<file path="src/rtl/vga_fb_arbiter_if.sv">
// Writer-side handshake into the VGA framebuffer arbiter.
// The writer holds wr_req until it sees the one-clk wr_ack.
interface vga_fb_arbiter_if #(
   parameter int ADDR_W = 15
);
   logic              wr_req;
   logic [ADDR_W-1:0] wr_addr;
   logic [2:0]        wr_data;
   logic              wr_ack;
   logic              wr_err;

   modport master (
      output wr_req, wr_addr, wr_data,
      input  wr_ack, wr_err
   );

   modport slave (
      input  wr_req, wr_addr, wr_data,
      output wr_ack, wr_err
   );
endinterface

</file>
<file path="src/rtl/vga_fb_arbiter.sv">
// VGA raster sequencer sharing one single-port framebuffer with a writer.
// Define VBLANK_ONLY_WR_EN to restrict writer grants to vertical blanking.
module vga_fb_arbiter #(
   parameter int H_VIS  = 640,
   parameter int H_FP   = 16,
   parameter int H_SYNC = 96,
   parameter int H_BP   = 48,
   parameter int V_VIS  = 480,
   parameter int V_FP   = 10,
   parameter int V_SYNC = 2,
   parameter int V_BP   = 33,
   parameter int FB_W   = H_VIS / 4,
   parameter int FB_H   = V_VIS / 4,
   parameter int ADDR_W = 15
) (
   input  logic              clk,
   input  logic              reset,
   input  logic              pix_en,
   output logic              hsync,
   output logic              vsync,
   output logic              de,
   output logic [2:0]        rgb,
   output logic              frame_start,
   output logic [ADDR_W-1:0] mem_addr,
   output logic              mem_we,
   output logic [2:0]        mem_wdata,
   input  logic [2:0]        mem_rdata,
   vga_fb_arbiter_if.slave   wr
);

   localparam int H_TOT = H_VIS + H_FP + H_SYNC + H_BP;
   localparam int V_TOT = V_VIS + V_FP + V_SYNC + V_BP;
   localparam int HW    = $clog2(H_TOT);
   localparam int VW    = $clog2(V_TOT);

   localparam logic [HW-1:0] H_LAST = HW'(H_TOT - 1);
   localparam logic [HW-1:0] H_VISC = HW'(H_VIS);
   localparam logic [HW-1:0] HS_BEG = HW'(H_VIS + H_FP);
   localparam logic [HW-1:0] HS_END = HW'(H_VIS + H_FP + H_SYNC);

   localparam logic [VW-1:0] V_LAST = VW'(V_TOT - 1);
   localparam logic [VW-1:0] V_VISC = VW'(V_VIS);
   localparam logic [VW-1:0] VS_BEG = VW'(V_VIS + V_FP);
   localparam logic [VW-1:0] VS_END = VW'(V_VIS + V_FP + V_SYNC);

   localparam logic [ADDR_W:0]   FB_SIZE = (ADDR_W + 1)'(FB_W * FB_H);
   localparam logic [ADDR_W-1:0] FB_WC   = ADDR_W'(FB_W);

   logic [HW-1:0]     h_cnt;
   logic [HW-1:0]     h_nxt;
   logic [VW-1:0]     v_cnt;
   logic [VW-1:0]     v_nxt;
   logic              vis_cur;
   logic              vis_nxt;
   logic              fetch;
   logic              fetch_q;
   logic              wr_win;
   logic              grant;
   logic              in_range;
   logic [ADDR_W-1:0] faddr;
   logic [ADDR_W-1:0] addr_q;
   logic [2:0]        pixel_reg;

   always_comb begin
      h_nxt = h_cnt + 1'b1;
      v_nxt = v_cnt;
      if (h_cnt == H_LAST) begin
         h_nxt = '0;
         v_nxt = (v_cnt == V_LAST) ? '0 : v_cnt + 1'b1;
      end
   end

   assign vis_cur = (h_cnt < H_VISC) && (v_cnt < V_VISC);
   assign vis_nxt = (h_nxt < H_VISC) && (v_nxt < V_VISC);

   // Look one position ahead so the word lands in pixel_reg in time.
   assign fetch = reset && pix_en && vis_nxt &&
                  (h_nxt[1:0] == 2'b00);

   assign faddr = ADDR_W'(v_nxt >> 2) * FB_WC +
                  ADDR_W'(h_nxt >> 2);

`ifdef VBLANK_ONLY_WR_EN
   assign wr_win = (v_cnt >= V_VISC);
`else
   assign wr_win = 1'b1;
`endif

   assign in_range = {1'b0, wr.wr_addr} < FB_SIZE;
   assign grant    = reset && wr.wr_req && !fetch && wr_win;

   always_comb begin
      mem_addr  = addr_q;
      mem_we    = 1'b0;
      mem_wdata = wr.wr_data;
      wr.wr_ack = 1'b0;
      wr.wr_err = 1'b0;
      unique case (1'b1)
         fetch: begin
            mem_addr = faddr;
         end
         grant: begin
            mem_addr  = wr.wr_addr;
            mem_we    = in_range;
            wr.wr_ack = 1'b1;
            wr.wr_err = !in_range;
         end
         default: ;
      endcase
   end

   always_ff @(posedge clk) begin
      if (!reset) begin
         h_cnt       <= '0;
         v_cnt       <= '0;
         hsync       <= 1'b1;
         vsync       <= 1'b1;
         de          <= 1'b0;
         rgb         <= 3'b000;
         frame_start <= 1'b0;
         pixel_reg   <= 3'b000;
         fetch_q     <= 1'b0;
         addr_q      <= '0;
      end else begin
         frame_start <= 1'b0;
         fetch_q     <= fetch;
         addr_q      <= mem_addr;
         if (fetch_q) begin
            pixel_reg <= mem_rdata;
         end
         if (pix_en) begin
            h_cnt <= h_nxt;
            v_cnt <= v_nxt;
            hsync <= !((h_cnt >= HS_BEG) && (h_cnt < HS_END));
            vsync <= !((v_cnt >= VS_BEG) && (v_cnt < VS_END));
            de    <= vis_cur;
            rgb   <= vis_cur ? pixel_reg : 3'b000;
            frame_start <= (h_cnt == '0) && (v_cnt == '0);
         end
      end
   end

endmodule
</file>
<file path="src/flat_wrapper.sv">
// flat-port wrapper written by rule: the top's interface ports become plain ports
module vga_fb_arbiter_flat 
#(
   parameter int H_VIS  = 640,
   parameter int H_FP   = 16,
   parameter int H_SYNC = 96,
   parameter int H_BP   = 48,
   parameter int V_VIS  = 480,
   parameter int V_FP   = 10,
   parameter int V_SYNC = 2,
   parameter int V_BP   = 33,
   parameter int FB_W   = H_VIS / 4,
   parameter int FB_H   = V_VIS / 4,
   parameter int ADDR_W = 15
)
  (clk, reset, pix_en, hsync, vsync, de, rgb, frame_start, mem_addr, mem_we, mem_wdata, mem_rdata, wr_wr_req, wr_wr_addr, wr_wr_data, wr_wr_ack, wr_wr_err);
  vga_fb_arbiter_if #(.ADDR_W(ADDR_W)) wr_i ();
  input  logic clk;
  input  logic reset;
  input  logic pix_en;
  output logic hsync;
  output logic vsync;
  output logic de;
  output logic [2:0] rgb;
  output logic frame_start;
  output logic [ADDR_W-1:0] mem_addr;
  output logic mem_we;
  output logic [2:0] mem_wdata;
  input  logic [2:0] mem_rdata;
  input wire logic [$bits(wr_i.wr_req)-1:0] wr_wr_req;
  input wire logic [$bits(wr_i.wr_addr)-1:0] wr_wr_addr;
  input wire logic [$bits(wr_i.wr_data)-1:0] wr_wr_data;
  output wire logic [$bits(wr_i.wr_ack)-1:0] wr_wr_ack;
  output wire logic [$bits(wr_i.wr_err)-1:0] wr_wr_err;
  assign wr_i.wr_req = wr_wr_req;
  assign wr_i.wr_addr = wr_wr_addr;
  assign wr_i.wr_data = wr_wr_data;
  assign wr_wr_ack = wr_i.wr_ack;
  assign wr_wr_err = wr_i.wr_err;
  vga_fb_arbiter #(.H_VIS(H_VIS), .H_FP(H_FP), .H_SYNC(H_SYNC), .H_BP(H_BP), .V_VIS(V_VIS), .V_FP(V_FP), .V_SYNC(V_SYNC), .V_BP(V_BP), .FB_W(FB_W), .FB_H(FB_H), .ADDR_W(ADDR_W)) u_core (.clk(clk), .reset(reset), .pix_en(pix_en), .hsync(hsync), .vsync(vsync), .de(de), .rgb(rgb), .frame_start(frame_start), .mem_addr(mem_addr), .mem_we(mem_we), .mem_wdata(mem_wdata), .mem_rdata(mem_rdata), .wr(wr_i));
endmodule
</file>
<file path="config.mk">
export PLATFORM = asap7
export DESIGN_NAME = vga_fb_arbiter_flat
export DESIGN_NICKNAME = d
export VERILOG_FILES = /design/src/rtl/vga_fb_arbiter_if.sv /design/src/rtl/vga_fb_arbiter.sv /design/src/flat_wrapper.sv
export SDC_FILE = /design/constraint.sdc
export NUM_CORES = 1
export LEC_CHECK = 0
export BUFFER_PORTS_ARGS = -buffer_cell BUFx2_ASAP7_75t_R
export CAP_MARGIN = 20
export CELL_PAD_IN_SITES_DETAIL_PLACEMENT = 0
export CELL_PAD_IN_SITES_GLOBAL_PLACEMENT = 2
export CORE_MARGIN = 1.5
export CORE_UTILIZATION = 25
export CORNER = TC
export CTS_CLUSTER_DIAMETER = 20
export DETAILED_ROUTE_END_ITERATION = 6
export PLACE_DENSITY_LB_ADDON = 0.12
export SYNTH_ARGS = -nofsm -noshare
export SYNTH_HDL_FRONTEND = slang
export SYNTH_SLANG_ARGS = --single-unit
export TNS_END_PERCENT = 30
</file>
<file path="constraint.sdc">
# times in ps, capacitances in fF
create_clock -name clk -period 760 [get_ports clk]
set_input_delay 38 -clock clk [delete_from_list [all_inputs] [get_ports clk]]
set_output_delay 38 -clock clk [all_outputs]
set_load 3 [all_outputs]
</file>
==> flow_summary.yaml <==
worst_setup_path:
  critical_path_peak_fanout: 11
  critPathArrivalTime_ps: 687
  cp-start-kind: "flop"
  r2r-start: "u_core.h_cnt[0]$_SDFFE_PN0P_"
  cp.required_ps: 722
  ff2ff_setup_slack_ps: 148
  critPathKind: "reg -> out"
  reg2reg_depth: 14
  timing.rr.end: "u_core.addr_q[13]$_SDFF_PN0_"
  end_kind: "primary output"
synthesis:
  syn-num-nets: 428
  netlist_top_cells_count: "DFFHQNx1, NAND2x1, OA211x2, INVx1, AO21x1"
  syn_inst: 398
  synth_top_area_share_pct: 27.1
  yosysSeqAreaShare_pct: 27.1
  synth_top_area_cell: "DFFHQNx1"
  async_reset_ff_share_pct: 0
  yosys_warnings: 1
  synth.area.top_cells: "DFFHQNx1, OA211x2, NAND2x1"
  postSynthAreaPerCell_um2: 0.124
  yosysUniqueCellTypes: 44
  synth_most_common_cell: "DFFHQNx1"
  ys.flop_type: "DFFHQNx1"
  syn_area_um2: 49.4
  synth.ff_latch_count: 46
min_path:
  min_to: "u_core.pixel_reg[2]$_SDFFE_PN0P_"
  hp-class: "in -> reg"
  holdPathStages: 2
  hold_start: "mem_rdata[2]"
timing:
  finalHoldViolations: 0
  min_period_ps: 725
  finalCritPeriodShare_pct: 95.3
  setup_viol: 0
  slew_headroom_pct: 64.8
  setup_ws_ps: 35.5
  fin_setup_tns_ps: 0
  fin_skew_ps: 4.16
  rsz0062_at_grt: "false"
  drv_slew: 0
  max_freq_mhz: 1380
  max_slew.worst_pin.slew_ps: 112
route:
  routed.top_layer: "M5"
  ant_nets: 0
  routed_via_density: 6.84
  m2Wirelength_um: 580
  drtPass1Iterations: 2
  wl_per_cell_um: 2.26
  wl_um: 1200
  drc: 0
  via_count: 3611
  dr.first_iter.drc_count: 59
  wl_m4_um: 64
  wl_m3_um: 524
status:
  status: "finished, final reports clean"
power_and_ir_drop:
  powerDensity_nw_per_um2: 3040
  power_uw: 164
  max-vdd-ir-drop_uv: 709
  p_leak_uw: 0.0474
floorplanning:
  dieArea_um2: 291
  core-area_um2: 193
  start_util_pct: 25.6
  row_count: 51
  fp.dieW_um: 17.1
  boundaryPins: 53
  fp.dieH_um: 17.1
finish:
  n_antenna_cell: 0
  largest_register: "u_core.addr_q"
  drive_gt1_share_pct: 42.7
  design_area_um2: 54.0
  syn_to_final_growth_pct: 9.20
  top_regs: "u_core.addr_q: 15 flops, u_core.h_cnt: 10 flops, u_core.v_cnt: 10 flops"
  fin_cells: 528
  largest_reg_flops: 15
  fin_nets: 455
  nFillCells: 939
place:
  place_ws_ps: 91.6
  placed_cell_area_um2: 52.9
  gp_congestion: 0.530
  dp.cells: 518
  io_buffers: 46
  post-dp-hpwl_um: 890
global_route:
  grt_max_degree: 46
  grt_usage_pct: 4.95
  grt_pass1_wl_um: 1800
  grt_pass1_vias: 3237
  grt_overflow_total: 0
flow_run:
  max_cap_violations: 0
clock_tree:
  cts_made_buffers: 5
  root_buffer: "BUFx4"
  cts.sinks: 46
  clk_pin_slew_ps: 29
  cts_tree: "done"
  cts_setup_buffers: 0
  clock_latency_ps: 61
  ctsLongestPathBuffers: 2
  cts_max_level: 2
[report_power, final]
group / total, µW / leakage, µW / switching [µW] / internal, µW
sequential: 79.0 / 0.0102 / 4.33 / 74.7
combinational: 38.9 / 0.0361 / 19.7 / 19.2
clock: 46.1 / 0.00113 / 27.1 / 19.0
total: 164 / 0.0474 / 51.1 / 113
[worst max-delay path by stage]
stage              endpoint                    startpoint  slack (ps)  depth (start not counted)
2_1_floorplan  mem_addr[13]  u_core.h_cnt[4]$_SDFFE_PN0P_         153                         16
5_1_grt        mem_addr[13]  u_core.h_cnt[0]$_SDFFE_PN0P_          11                         15
4_1_cts        mem_addr[13]  u_core.h_cnt[0]$_SDFFE_PN0P_          20                         15
3_3_place_gp   mem_addr[13]  u_core.h_cnt[0]$_SDFFE_PN0P_         100                         15
3_5_place_dp   mem_addr[13]  u_core.h_cnt[0]$_SDFFE_PN0P_          92                         15
6_report       mem_addr[13]  u_core.h_cnt[0]$_SDFFE_PN0P_          35                         15
[critical path: stages (launching register included)]
cell and delay [ps]:
DFFHQNx1 79, OR5x2 71, OR4x2 70, OR3x2 45
XOR2x2 34, AND2x2 28, FAx1 25, INVx1 26
FAx1 22, OR3x1 39, OR4x1 37, OA211x2 38
XNOR2x1 27, XOR2x1 29, OA21x2 26, BUFx2 24
[cell type report]
class / count / area (µm²) / area share (%)
Clock inverter: 2 / 0.190 / 0.351
Inverter: 31 / 1.41 / 2.62
Multi-Input combinational cell: 290 / 31.5 / 58.4
Tap cell: 102 / 2.97 / 5.51
Timing Repair Buffer: 51 / 3.76 / 6.97
Clock buffer: 6 / 0.714 / 1.32
Sequential cell: 46 / 13.4 / 24.8
[cells by family (layout without fill, tap and decap cells)]
kind of cell	after synthesis	after routing	share of synthesized area, %
DFF	46	46	27.1
and+or+nand+nor	159	159	30.8
adders and majority gates	6	6	2.36
xor gates and xnor gates	25	25	8.35
AOI/OAI and AO/OA	100	100	22.2
buffers and inverters	62	90	9.14
[layout by cell type (no fill, tap or decap), types with 7 or more instances in the layout]
| cell | synthesis | final |
|---|---|---|
| AND2x2 | 23 | 23 |
| AND3x1 | 15 | 15 |
| AND4x1 | 8 | 8 |
| AO21x1 | 25 | 25 |
| AOI21x1 | 9 | 9 |
| BUFx2 | 17 | 48 |
| DFFHQNx1 | 46 | 46 |
| INVx1 | 28 | 28 |
| NAND2x1 | 35 | 35 |
| NOR2x1 | 13 | 13 |
| OA211x2 | 31 | 31 |
| OA21x2 | 18 | 18 |
| OAI21x1 | 8 | 8 |
| OR2x2 | 11 | 11 |
| OR3x1 | 14 | 14 |
| OR4x1 | 11 | 10 |
| XNOR2x2 | 10 | 10 |
| XOR2x2 | 7 | 7 |
[metal layers]
| metal | GRT usage, % | up-vias |
|---|---|---|
| M1 | - | 1421 |
| M4 | 1.34 | 27 |
| M6 | 0 | 0 |
| M5 | 1.14 | 0 |
| M7 | 0 | - |
| M3 | 9.03 | 148 |
| M2 | 12.6 | 2015 |
[stage by stage]
stage | util [%] | hold slack [ps]
5_1_grt | 27.9 | 1.09
4_1_cts | 27.8 | 1.41
2_1_floorplan | - | 57.1
3_5_place_dp | 27.4 | 68.9
6_report | 27.9 | 5.77
3_3_place_gp | 27.4 | 68.6
[what timing repair did]
action	4_1_cts	5_1_grt
gates resized for setup	0	1
endpoints found under the hold margin	0	2
endpoints found under the setup margin	0	1
hold buffers	0	2
Note: power is estimated with default switching activity, not from simulation.
